$ cat config.mk
export PLATFORM = asap7
export DESIGN_NAME = multiplier_stream
export DESIGN_NICKNAME = d
export VERILOG_FILES = /design/src/rtl/multiplier_stream.sv
export SDC_FILE = /design/constraint.sdc
export NUM_CORES = 1
export LEC_CHECK = 0
export BUFFER_PORTS_ARGS = -buffer_cell BUFx2_ASAP7_75t_R
export CAP_MARGIN = 20
export CORE_MARGIN = 1.5
export CORE_UTILIZATION = 45
export CORNER = TC
export DETAILED_ROUTE_END_ITERATION = 6
export HOLD_SLACK_MARGIN = 12.0
export PLACE_DENSITY_LB_ADDON = 0.12
export SYNTH_ARGS = -nofsm -noshare
export SYNTH_HDL_FRONTEND = slang
export SYNTH_SLANG_ARGS = --single-unit
$ cat constraint.sdc
# times in ps, capacitances in fF
create_clock -name CLK -period 569 [get_ports CLK]
set_clock_uncertainty 10 [all_clocks]
set_input_delay 56.9 -clock CLK [delete_from_list [all_inputs] [get_ports CLK]]
set_output_delay 56.9 -clock CLK [all_outputs]
set_load 2 [all_outputs]
$ cat src/rtl/multiplier_stream.sv
// Streaming multiplier: operand FIFO feeding an iterative radix-4 Booth datapath,
// signed/unsigned per entry, results delivered over a valid/ready handshake.
module multiplier_stream #(
  parameter int WIDTH = 8,
  parameter int DEPTH = 4
) (
  input  logic                       CLK,
  input  logic                       RST,
  input  logic                       Write_Req,
  input  logic [2*WIDTH-1:0]         FIFO_Write_Data,
  input  logic                       Write_Signed,
  output logic [$clog2(DEPTH):0]     Left_Sig,
  output logic                       Full,
  output logic                       Drop_Sig,
  output logic                       Busy,
  output logic [2*WIDTH-1:0]         Product,
  output logic                       Product_Valid,
  input  logic                       Product_Ready
);

  localparam int AW    = $clog2(DEPTH);
  localparam int STEPS = WIDTH / 2 + 1;
  localparam int SW    = $clog2(STEPS);
  localparam int PW    = 2 * WIDTH + 2;
  localparam int MW    = WIDTH + 3;
  localparam int EW    = 2 * WIDTH + 1;

  typedef enum logic [1:0] {
    S_IDLE,
    S_MUL,
    S_DONE
  } state_t;

  state_t r_state;
  state_t w_state_next;

  logic [EW-1:0]     r_mem [DEPTH];
  logic [AW-1:0]     r_wptr;
  logic [AW-1:0]     r_rptr;
  logic [AW:0]       r_count;
  logic              r_drop;

  logic [PW-1:0]     r_mcand;
  logic [MW-1:0]     r_mplier;
  logic [PW-1:0]     r_acc;
  logic [SW-1:0]     r_step;
  logic [2*WIDTH-1:0] r_product;
  logic              r_valid;

  logic              w_full;
  logic              w_empty;
  logic              w_push;
  logic              w_pop;
  logic              w_step;
  logic              w_last;
  logic [EW-1:0]     w_head;
  logic              w_sgn;
  logic [WIDTH-1:0]  w_a;
  logic [WIDTH-1:0]  w_b;
  logic [PW-1:0]     w_a_ext;
  logic [MW-1:0]     w_b_ext;
  logic [PW-1:0]     w_m2;
  logic [PW-1:0]     w_addend;
  logic [PW-1:0]     w_acc_next;

  // ---------------- operand FIFO ----------------
  assign w_full  = (r_count == (AW + 1)'(DEPTH));
  assign w_empty = (r_count == '0);
  // A write while full is dropped even if a pop frees a slot on the same edge.
  assign w_push  = Write_Req && !w_full;
  assign w_head  = r_mem[r_rptr];

  always_ff @(posedge CLK) begin
    if (w_push) begin
      r_mem[r_wptr] <= {Write_Signed, FIFO_Write_Data};
    end
  end

  always_ff @(posedge CLK or posedge RST) begin
    if (RST) begin
      r_wptr  <= '0;
      r_rptr  <= '0;
      r_count <= '0;
      r_drop  <= 1'b0;
    end else begin
      r_drop <= Write_Req && w_full;
      if (w_push) r_wptr <= r_wptr + AW'(1);
      if (w_pop)  r_rptr <= r_rptr + AW'(1);
      case ({w_push, w_pop})
        2'b10:   r_count <= r_count + (AW + 1)'(1);
        2'b01:   r_count <= r_count - (AW + 1)'(1);
        default: r_count <= r_count;
      endcase
    end
  end

  // ---------------- controller ----------------
  always_ff @(posedge CLK or posedge RST) begin
    if (RST) r_state <= S_IDLE;
    else     r_state <= w_state_next;
  end

  always_comb begin
    w_state_next = r_state;
    w_pop        = 1'b0;
    w_step       = 1'b0;
    w_last       = 1'b0;
    case (r_state)
      S_IDLE: begin
        if (!w_empty) begin
          w_pop        = 1'b1;
          w_state_next = S_MUL;
        end
      end
      S_MUL: begin
        w_step = 1'b1;
        if (r_step == SW'(STEPS - 1)) begin
          w_last       = 1'b1;
          w_state_next = S_DONE;
        end
      end
      S_DONE: begin
        if (Product_Ready) begin
          if (!w_empty) begin
            w_pop        = 1'b1;
            w_state_next = S_MUL;
          end else begin
            w_state_next = S_IDLE;
          end
        end
      end
      default: w_state_next = S_IDLE;
    endcase
  end

  // ---------------- Booth datapath ----------------
  assign w_sgn   = w_head[2*WIDTH];
  assign w_a     = w_head[2*WIDTH-1:WIDTH];
  assign w_b     = w_head[WIDTH-1:0];
  assign w_a_ext = {{(WIDTH + 2){w_sgn & w_a[WIDTH-1]}}, w_a};
  assign w_b_ext = {{2{w_sgn & w_b[WIDTH-1]}}, w_b, 1'b0};
  assign w_m2    = {r_mcand[PW-2:0], 1'b0};

  always_comb begin
    w_addend = '0;
    case (r_mplier[2:0])
      3'b001, 3'b010: w_addend = r_mcand;
      3'b011:         w_addend = w_m2;
      3'b100:         w_addend = -w_m2;
      3'b101, 3'b110: w_addend = -r_mcand;
      default:        w_addend = '0;
    endcase
  end

  assign w_acc_next = r_acc + w_addend;

  // The multiplicand is pre-shifted by 4 each step instead of scaling the addend.
  always_ff @(posedge CLK or posedge RST) begin
    if (RST) begin
      r_mcand   <= '0;
      r_mplier  <= '0;
      r_acc     <= '0;
      r_step    <= '0;
      r_product <= '0;
      r_valid   <= 1'b0;
    end else begin
      if (w_pop) begin
        r_mcand  <= w_a_ext;
        r_mplier <= w_b_ext;
        r_acc    <= '0;
        r_step   <= '0;
      end else if (w_step) begin
        r_mcand  <= {r_mcand[PW-3:0], 2'b00};
        r_mplier <= {2'b00, r_mplier[MW-1:2]};
        r_acc    <= w_acc_next;
        r_step   <= r_step + SW'(1);
      end
      if (w_last) begin
        r_product <= w_acc_next[2*WIDTH-1:0];
        r_valid   <= 1'b1;
      end else if (r_state == S_DONE && Product_Ready) begin
        r_valid <= 1'b0;
      end
    end
  end

  assign Left_Sig      = (AW + 1)'(DEPTH) - r_count;
  assign Full          = w_full;
  assign Drop_Sig      = r_drop;
  assign Busy          = (r_state != S_IDLE);
  assign Product       = r_product;
  assign Product_Valid = r_valid;

endmodule

$ cat asap7_excerpts/config.mk
# Excerpt of asap7/config.mk
# A value set with ?= is a default, which the design's own settings replace.
export DONT_USE_CELLS          = *x1p*_ASAP7* *xp*_ASAP7*
export DONT_USE_CELLS          += SDF* ICG*
export PLACE_DENSITY ?= 0.60
export MIN_ROUTING_LAYER       ?= M2
export MIN_CLK_ROUTING_LAYER   ?= M4
export MAX_ROUTING_LAYER       ?= M7
$ cat asap7_excerpts/tech.lef
# Excerpt of asap7/lef/asap7_tech_1x_201209.lef
LAYER M2
  TYPE ROUTING ;
  DIRECTION HORIZONTAL ;
  WIDTH 0.018 ;
  PITCH 0.045 0.036 ;
END M2
LAYER M3
  TYPE ROUTING ;
  DIRECTION VERTICAL ;
  PITCH 0.036 ;
  WIDTH 0.018 ;
END M3
LAYER M4
  TYPE ROUTING ;
  DIRECTION HORIZONTAL ;
  PITCH 0.048 ;
  WIDTH 0.024 ;
END M4
LAYER M5
  TYPE ROUTING ;
  DIRECTION VERTICAL ;
  PITCH 0.048 ;
  WIDTH 0.024 ;
END M5
LAYER M6
  TYPE ROUTING ;
  DIRECTION HORIZONTAL ;
  PITCH 0.064 ;
  WIDTH 0.032 ;
END M6
LAYER M7
  TYPE ROUTING ;
  DIRECTION VERTICAL ;
  PITCH 0.064 ;
  WIDTH 0.032 ;
  TYPE ROUTING ;
  DIRECTION VERTICAL ;
END M7
# Excerpt of asap7/lef/asap7sc7p5t_28_R_1x_220121a.lef
SITE asap7sc7p5t
  CLASS CORE ;
  SIZE 0.054 BY 0.270 ;
END asap7sc7p5t
$ cat asap7_excerpts/setRC.tcl
# Excerpt of asap7/setRC.tcl
# kohm/um and fF/um, for estimates until the routed wires are extracted.
set_layer_rc -layer M2 -resistance 4.62311E-02 -capacitance 1.84542E-01
set_layer_rc -layer M3 -resistance 3.63251E-02 -capacitance 1.53955E-01
set_layer_rc -layer M4 -resistance 2.03083E-02 -capacitance 1.89434E-01
set_layer_rc -layer M5 -resistance 1.93005E-02 -capacitance 1.71593E-01
set_layer_rc -layer M6 -resistance 1.18619E-02 -capacitance 1.76146E-01
set_layer_rc -layer M7 -resistance 1.25311E-02 -capacitance 1.47030E-01
set_wire_rc -signal -resistance 3.23151E-02 -capacitance 1.73323E-01
set_wire_rc -clock -resistance 5.13971E-02 -capacitance 1.44549E-01
$ cat asap7_excerpts/cells.lib
/* An excerpt, not the whole library; the values are those that the flow read. Cells: for some kinds
   of gate, the type with the most instances after synthesis (run 1). Some cells of the worst setup
   path after layout (run 1) are included. Some of that path's arcs have their delay table, in full.
   Where several tables fit an arc's edges, the slowest sets its delay; tables that set no delay on
   this path are left out. Units and nominal conditions, the same in each file, are given once.
   Other cells, attributes and tables are omitted. */
/* asap7/lib/NLDM/asap7sc7p5t_AO_RVT_TT_nldm_211120.lib.gz */
library (asap7sc7p5t_AO_RVT_TT_nldm_211120) {
  delay_model : table_lookup;
  capacitive_load_unit (1,ff);
  leakage_power_unit : "1pW";
  time_unit : "1ps";
  voltage_unit : "1V";
  nom_temperature : 25;
  nom_voltage : 0.7;
  operating_conditions (PVT_0P7V_25C) {
    process : 1;
    temperature : 25;
    voltage : 0.7;
  }
  cell (AO21x1_ASAP7_75t_R) {
    area : 0.08748;
    leakage_power () {
      value : 121.333;
    }
    pin (Y) {
      direction : output;
      function : "(A1 * A2) + (B)";
      max_capacitance : 46.08;
    }
    pin (A1) {
      direction : input;
      capacitance : 0.556025;
    }
    pin (A2) {
      direction : input;
      capacitance : 0.57002;
    }
    pin (B) {
      direction : input;
      capacitance : 0.570737;
    }
  }
}
/* asap7/lib/NLDM/asap7sc7p5t_INVBUF_RVT_TT_nldm_220122.lib.gz */
library (asap7sc7p5t_INVBUF_RVT_TT_nldm_211120) {
  cell (INVx1_ASAP7_75t_R) {
    area : 0.04374;
    leakage_power () {
      value : 51.1588;
    }
    pin (Y) {
      direction : output;
      function : "!A";
      max_capacitance : 46.08;
    }
    pin (A) {
      direction : input;
      capacitance : 0.619928;
    }
  }
}
/* asap7/lib/NLDM/asap7sc7p5t_OA_RVT_TT_nldm_211120.lib.gz */
library (asap7sc7p5t_OA_RVT_TT_nldm_211120) {
  lu_table_template (delay_template_7x7_x1) {
    variable_1 : input_net_transition;
    variable_2 : total_output_net_capacitance;
  }
  cell (OA211x2_ASAP7_75t_R) {
    area : 0.11664;
    pin (Y) {
      direction : output;
      function : "(A1 * B * C) + (A2 * B * C)";
      max_capacitance : 92.16;
      timing () {
        related_pin : "C";
        timing_sense : positive_unate;
        timing_type : combinational;
        when : "(A1 * A2 * B)";
        cell_fall (delay_template_7x7_x1) {
          index_1 ("5, 10, 20, 40, 80, 160, 320");
          index_2 ("1.44, 2.88, 5.76, 11.52, 23.04, 46.08, 92.16");
          values ( \
            "37.0058, 41.0607, 47.5157, 58.1901, 77.7215, 115.512, 190.652", \
            "38.6479, 42.7264, 49.1665, 59.8445, 79.4002, 117.215, 192.336", \
            "42.104, 46.1781, 52.5883, 63.3702, 82.926, 120.724, 195.861", \
            "49.774, 53.8421, 60.2916, 71.0875, 90.6308, 128.458, 203.58", \
            "64.0913, 68.2256, 74.6866, 85.4773, 104.973, 142.811, 217.838", \
            "86.499, 91.0953, 98.195, 109.334, 129.061, 166.855, 241.953", \
            "118.42, 123.889, 131.769, 143.737, 163.894, 201.632, 276.585" \
          );
        }
      }
    }
    pin (A1) {
      direction : input;
      capacitance : 0.488092;
    }
    pin (A2) {
      direction : input;
      capacitance : 0.516908;
    }
    pin (B) {
      direction : input;
      capacitance : 0.393812;
    }
    pin (C) {
      direction : input;
      capacitance : 0.404454;
    }
  }
}
/* asap7/lib/NLDM/asap7sc7p5t_SIMPLE_RVT_TT_nldm_211120.lib.gz */
library (asap7sc7p5t_SIMPLE_RVT_TT_nldm_211120) {
  lu_table_template (delay_template_7x7_x1) {
    variable_1 : input_net_transition;
    variable_2 : total_output_net_capacitance;
  }
  cell (NOR2x1_ASAP7_75t_R) {
    area : 0.08748;
    leakage_power () {
      value : 82.0628;
    }
    pin (Y) {
      direction : output;
      function : "(!A * !B)";
      max_capacitance : 46.08;
    }
    pin (A) {
      direction : input;
      capacitance : 1.00136;
    }
    pin (B) {
      direction : input;
      capacitance : 1.01718;
    }
  }
  cell (OR2x2_ASAP7_75t_R) {
    area : 0.08748;
    pin (Y) {
      direction : output;
      function : "(A) + (B)";
      max_capacitance : 92.16;
      timing () {
        related_pin : "B";
        timing_sense : positive_unate;
        timing_type : combinational;
        cell_rise (delay_template_7x7_x1) {
          index_1 ("5, 10, 20, 40, 80, 160, 320");
          index_2 ("1.44, 2.88, 5.76, 11.52, 23.04, 46.08, 92.16");
          values ( \
            "17.883, 21.28, 27.3658, 38.9761, 61.8587, 107.498, 198.67", \
            "19.582, 23.0386, 29.118, 40.7352, 63.635, 109.222, 200.397", \
            "22.9323, 26.2979, 32.3602, 43.7692, 66.8108, 112.457, 203.633", \
            "28.5069, 31.9444, 38.0688, 49.646, 72.5021, 118.16, 209.345", \
            "36.1369, 39.7059, 45.89, 57.5065, 80.3852, 126.075, 217.271", \
            "46.4171, 50.254, 56.6471, 68.2843, 91.2092, 137.075, 228.201", \
            "60.1183, 64.5641, 71.2658, 83.1138, 105.81, 151.416, 242.608" \
          );
        }
      }
    }
    pin (A) {
      direction : input;
      capacitance : 0.506717;
    }
    pin (B) {
      direction : input;
      capacitance : 0.520764;
    }
  }
}
# --- Cells and area after synthesis (run 1), for the excerpt's cell types ---
synth_cells_by_type:
  columns: ["cell", "n", "total_area_um2"]
  rows:
  - ["AO21x1", 126, 11.022]
  - ["INVx1", 100, 4.374]
  - ["NOR2x1", 98, 8.573]
  - ["OA211x2", 41, 4.782]
  - ["OR2x2", 20, 1.750]
  - ["types not in the excerpt (40)", 589, 96.578]
  - ["all cells", 974, 127.079]

# --- Cell delays on the worst setup path of the routed design (run 1) ---
# With extracted wires. A load is pins plus wire; the timer also models wire resistance, so a delay can differ from the table's value at that load.
layout_path_start:
  path_type: "flip-flop to flip-flop"
  launch_clock_arrival_ps: 85.7
layout_arcs:
  columns: ["cell", "arc", "edges", "input_wire_delay_ps", "in_slew_ps", "load_fF", "arc_delay_ps", "t_out_ps"]
  rows:
  - ["DFFASRHQNx1", "CLK -> QN", "rise -> rise", 0.0, 17.7, 3.41, 71.8, 157.5]
  - ["BUFx3", "A -> Y", "rise -> rise", 0.2, 44.5, 29.28, 60.1, 217.8]
  - ["INVx1", "A -> Y", "rise -> fall", 7.2, 100.0, 9.53, 65.2, 290.2]
  - ["OR3x1", "B -> Y", "fall -> fall", 1.2, 88.6, 3.30, 54.7, 346.1]
  - ["OA31x2", "A3 -> Y", "fall -> fall", 0.2, 31.5, 2.54, 33.4, 379.7]
  - ["OA211x2", "C -> Y", "fall -> fall", 0.2, 17.5, 0.95, 39.8, 419.8]
  - ["OA31x2", "A2 -> Y", "fall -> fall", 0.1, 13.6, 2.91, 29.6, 449.4]
  - ["AOI211x1", "A1 -> Y", "fall -> rise", 0.2, 18.6, 2.22, 25.1, 474.6]
  - ["OA31x2", "A3 -> Y", "rise -> rise", 0.4, 38.0, 3.34, 39.2, 514.2]
  - ["OR2x2", "B -> Y", "rise -> rise", 0.9, 22.5, 1.66, 24.1, 539.2]
  - ["XNOR2x2", "A -> Y", "rise -> fall", 0.1, 12.0, 2.14, 37.8, 577.0]
  - ["OAI21x1", "A2 -> Y", "fall -> rise", 0.1, 14.6, 0.84, 13.3, 590.5]
layout_capture:
  t_arrival_ps: 590.6
  required_ps: 619.7
  slack_ps: 29.1

==> results of run 1 <==
## routing by layer
layer  routed length [um]  GRT usage [%]  vias up
M1                      -              -     3483
M2                   1010           18.2     4817
M3                   1210           15.5      340
M4                    144           2.04       30
M5                     31           1.29        0
M6                      0              0        0
M7                      0              0        -
## cell usage in the layout (no fill, tap or decap), drive strengths merged, types with 4 or more instances in the layout
cell,instances
AO21,127
BUF,124
INV,108
NOR2,99
DFFASRHQN,72
TIEHI,72
DFFHQN,68
NAND2,59
OA211,41
OA21,39
AND3,37
AND2,32
OR3,31
XNOR2,29
OAI21,26
AOI21,21
OR2,20
OAI22,14
AO221,14
AOI211,9
AND4,9
XOR2,7
MAJ,7
OA31,6
AO32,6
NAND3,6
OR4,5
AND5,4
## through the flow
| stage | hold slack [ps] | setup slack [ps] | area, um^2 | instances | utilization [%] |
|---|---|---|---|---|---|
| 6_report | 20.0 | 29.1 | 142 | 1230 | 51.5 |
| 5_1_grt | 15.1 | 12.7 | 142 | 1230 | 51.5 |
| 4_1_cts | 12.8 | 31.0 | 142 | 1229 | 51.5 |
| 3_5_place_dp | 56.2 | 36.5 | 133 | 1158 | 48.3 |
| 3_3_place_gp | 56.6 | 39.6 | 133 | 1158 | 48.3 |
| 2_1_floorplan | 51.4 | 1.13 | 130 | 1045 | - |
## worst max-delay path by stage
stage / startpoint / to / depth (start not counted)
finish: r_mplier[1] / r_acc[11] / 11
global route: r_mplier[1] / r_acc[15] / 14
CTS: r_mplier[1] / r_acc[15] / 13
detailed placement: r_mplier[1] / r_acc[15] / 13
global placement: r_mplier[1] / r_acc[15] / 13
floorplan: r_mplier[1] / r_acc[15] / 17
## worst max-delay path, cell delays in order (launching register included)
cell and delay [ps]:
DFFASRHQNx1 72, BUFx3 60, INVx1 65, OR3x1 55, OA31x2 33, OA211x2 40, OA31x2 30, AOI211x1 25
OA31x2 39, OR2x2 24, XNOR2x2 38, OAI21x1 13
## logic make-up (layout without fill, tap and decap cells)
group,Yosys count,count (layout),share of synthesized area (%)
AO/OA/AOI/OAI,311,311,27.2
AND/OR/NAND/NOR,305,305,22.3
buffers and inverters,172,235,7.77
flip-flops,140,140,37.1
XOR/XNOR,36,36,4.57
adder cells (fa/ha/maj),9,9,1.04
other,1,72,0.0344
## state kept, by name, summed over array words and instances, names as in the netlist, 2 cells and up
signal,cells
r_count,3
r_mcand,16
r_mplier,10
r_acc,16
r_wptr,2
r_state,2
r_rptr,2
Product,16
r_step,3
r_mem,68
## cell type report
class	instances	area (um^2)
Timing Repair Buffer	103	7.86
Tap cell	122	3.56
Inverter	100	4.39
Clock buffer	21	4.13
Sequential cell	140	47.1
Tie cell	72	3.15
Multi-Input combinational cell	661	70.0
Clock inverter	11	1.82
Fill cell	1512	134
==> flow_metrics.tcl, run 1 <==
set metrics [dict create \
    ff2ff_setup_slack_ps 29 \
    h-tree-depth 4 \
    wl_per_cell_um 1.95 \
    critical_path_class "register to register" \
    async_reset_ff_share_pct 51.4 \
    tightest_slew_ps 208 \
    worstHoldStart "FIFO_Write_Data[13]" \
    worstHoldEndpoint "r_mem[2][13]" \
    grt_pass1_wl_um 3900 \
    synth_ff_type "DFFASRHQNx1" \
    synth.area.top_cells "DFFASRHQNx1, DFFHQNx1, AO21x1" \
    r2r.worst_path.cells 11 \
    cts.path.max_buffers 2 \
    crit_fanout 33 \
    grt.total_usage_pct 7.62 \
    fin_setup_tns_ps 0 \
    synth_cells 974 \
    drive_gt1_share_pct 29.8 \
    ys_ff_latch 140 \
    regToRegEndpoint "r_acc[11]" \
    critPathLaunchType "register" \
    grt_max_degree 45 \
    cts_post_setup_buffers_inserted 0 \
    drt-total-wl_um 2400 \
    coreArea_um2 276 \
    dp_hpwl_um 1660 \
    gp_congestion 0.572 \
    numPortBuffers 43 \
    cts_resized 0 \
    fp.dieH_um 19.8 \
    slew_violations 0 \
    yosysSeqAreaShare_pct 37.1 \
    fmax_ghz 1.85 \
    clkTransAtPathRegs_ps 18 \
    synth_common_cells "AO21x1, INVx1, NOR2x1, DFFASRHQNx1, DFFHQNx1" \
    clk_latency_ps 86 \
    synth.distinct_cells 45 \
    initial_utilization_pct 46.1 \
    yosysTopAreaCell "DFFASRHQNx1" \
    final.period_utilization_pct 94.9 \
    finalHoldViolations 0 \
    end_kind "register" \
    status "complete, no violations" \
    ant_nets 0 \
    first_pass_iters 4 \
    dr.first_iter.drc_count 175 \
    root_buffer "BUFx4" \
    via_count 8670 \
    yosysMostFrequentCell "AO21x1" \
    tritoncts "done" \
    fin_crit_ps 540 \
    yosys_warnings 1 \
    synth.avg_cell_area_um2 0.130 \
    cp.arrival_ps 591 \
    yosysTopAreaCellShare_pct 21.5 \
    areaGrowthSynthToFinish_pct 11.8 \
    die_area_um2 392 \
    viasPerCell 7.05 \
    required_ps 620 \
    cap_violations 0 \
    postCtsHoldBufs 39 \
    worstHoldPathType "input port to register" \
    nNetsFinal 1118 \
    drc 0 \
    syn_area_um2 127 \
    min_path_cells 4 \
    max_slew_margin_pct 34.9 \
    overflow 0 \
    diodes 0 \
    cts_num_sinks 140 \
    num_io_pins 44 \
    numCtsBuffers 17 \
    grt_pass1_vias 7836 \
    rsz0062_at_grt "no" \
    setup_viol 0 \
    r2r_start "r_mplier[1]" \
    die_w_um 19.8 \
    num_rows 61 \
]
Power of run 1 is left out: the tool's default activity adds up to more than one toggle a clock period on the data nets, which glitch-free logic cannot reach.
==> run 2, diff against run 1 <==
Settings changed: MAX_ROUTING_LAYER from default to M5.
==> flow_metrics.tcl, run 2 (synthesis gave the netlist of run 1 again) <==
set metrics [dict create \
    max_slew_margin_pct 32.2 \
    slew_violations 0 \
    grt.total_usage_pct 9.91 \
    rsz0062_at_grt "no" \
    clk_latency_ps 86 \
    nNetsFinal 1118 \
    gp_congestion 0.637 \
    end_kind "register" \
    die_area_um2 392 \
    ant_nets 0 \
    diodes 0 \
    h-tree-depth 4 \
    fmax_ghz 1.87 \
    first_pass_iters 4 \
    cts.path.max_buffers 2 \
    crit_fanout 33 \
    grt_pass1_wl_um 3890 \
    layout_commonest_cell "AO21x1" \
    coreArea_um2 276 \
    regMostFlops "r_mem" \
    largest_reg_flops 68 \
    wl_per_cell_um 1.94 \
    multi_input_area_um2 70.0 \
    initial_utilization_pct 46.1 \
    required_ps 620 \
    cts_post_setup_buffers_inserted 0 \
    numPortBuffers 43 \
    drive_gt1_share_pct 29.8 \
    num_rows 61 \
    status "complete, no violations" \
    final.period_utilization_pct 94.0 \
    via_count 8622 \
    grt_pass1_vias 7897 \
    overflow 0 \
    num_io_pins 44 \
    nFillCells 1505 \
    grt_max_degree 45 \
    critPathLaunchType "register" \
    fin_setup_tns_ps 0 \
    worstHoldPathType "input port to asynchronous set/reset pin" \
    tritoncts "done" \
    cts_num_sinks 140 \
    numCtsBuffers 17 \
    root_buffer "BUFx4" \
    critical_path_class "register to register" \
    clkTransAtPathRegs_ps 16 \
    tightest_slew_ps 217 \
    regArea_um2 47.1 \
    mostFrequentLayoutCells "AO21x1, INVx1, NOR2x1, BUFx2" \
    dp_hpwl_um 1660 \
    drc 0 \
    dr.first_iter.drc_count 186 \
    cap_violations 0 \
    areaGrowthSynthToFinish_pct 11.4 \
    die_w_um 19.8 \
    finalHoldViolations 0 \
    cp.arrival_ps 586 \
    setup_viol 0 \
    drt-total-wl_um 2390 \
    fp.dieH_um 19.8 \
    viasPerCell 7.01 \
    fin_crit_ps 535 \
]
run 2: path summary, 6_finish.rpt:
check                                     from  slack [ps]      endpoint  cells past startpoint
max                                r_mplier[1]          34     r_acc[11]                     11
min reg2reg                          r_acc[10]          56     r_acc[10]                      1
max in group asynchronous                  RST         404      r_acc[4]                      4
min                                        RST          18     r_step[2]                      3
max reg2reg                        r_mplier[1]          34     r_acc[11]                     11
min in group CLK           FIFO_Write_Data[13]          20  r_mem[2][13]                      4
run 2: metal layers:
metal / vias up / track usage (%) / share of wire (%) / wire, um
M7: - / - / 0 / 0
M2: 4848 / 18.2 / 43 / 1040
M5: 0 / 1.45 / 1.4 / 34
M4: 38 / 1.97 / 5.1 / 122
M1: 3483 / - / - / -
M6: 0 / - / 0 / 0
M3: 253 / 15.4 / 50 / 1190
run 2: final cells by class:
type | count | area share [%]
Inverter | 100 | 3.10
Timing Repair Buffer | 103 | 5.55
Tap cell | 122 | 2.51
Tie cell | 72 | 2.23
Clock inverter | 10 | 0.989
Multi-Input combinational cell | 661 | 49.5
Clock buffer | 22 | 2.82
Sequential cell | 140 | 33.3
run 2: what timing repair did:
action                                 CTS  global route
endpoints found under the hold margin   96             1
resized for setup                        0             0
hold buffers                            39             1
run 2: critical path: stages, from the launching register on:
cell         delay (ps)
DFFASRHQNx1          71
BUFx3                60
INVx1                65
OR3x1                54
OA31x2               33
OA211x2              40
OA31x2               30
AOI211x1             24
OA31x2               39
OR2x2                24
XNOR2x2              38
OAI21x1              13
run 2: through the flow:
| stage | hold WS (ps) | utilization, % | instance area, um^2 | setup WS, ps | cells |
|---|---|---|---|---|---|
| final | 18.1 | 51.3 | 142 | 34.0 | 1230 |
| after CTS | 12.1 | 51.3 | 141 | 33.0 | 1229 |
| after global placement | 56.6 | 48.3 | 133 | 40.8 | 1158 |
| after global routing | 15.1 | 51.3 | 142 | 15.4 | 1230 |
| after floorplan | 51.4 | - | 130 | 1.13 | 1045 |
| after detailed placement | 56.4 | 48.3 | 133 | 37.3 | 1158 |
Power of run 2 is left out for the same reason.
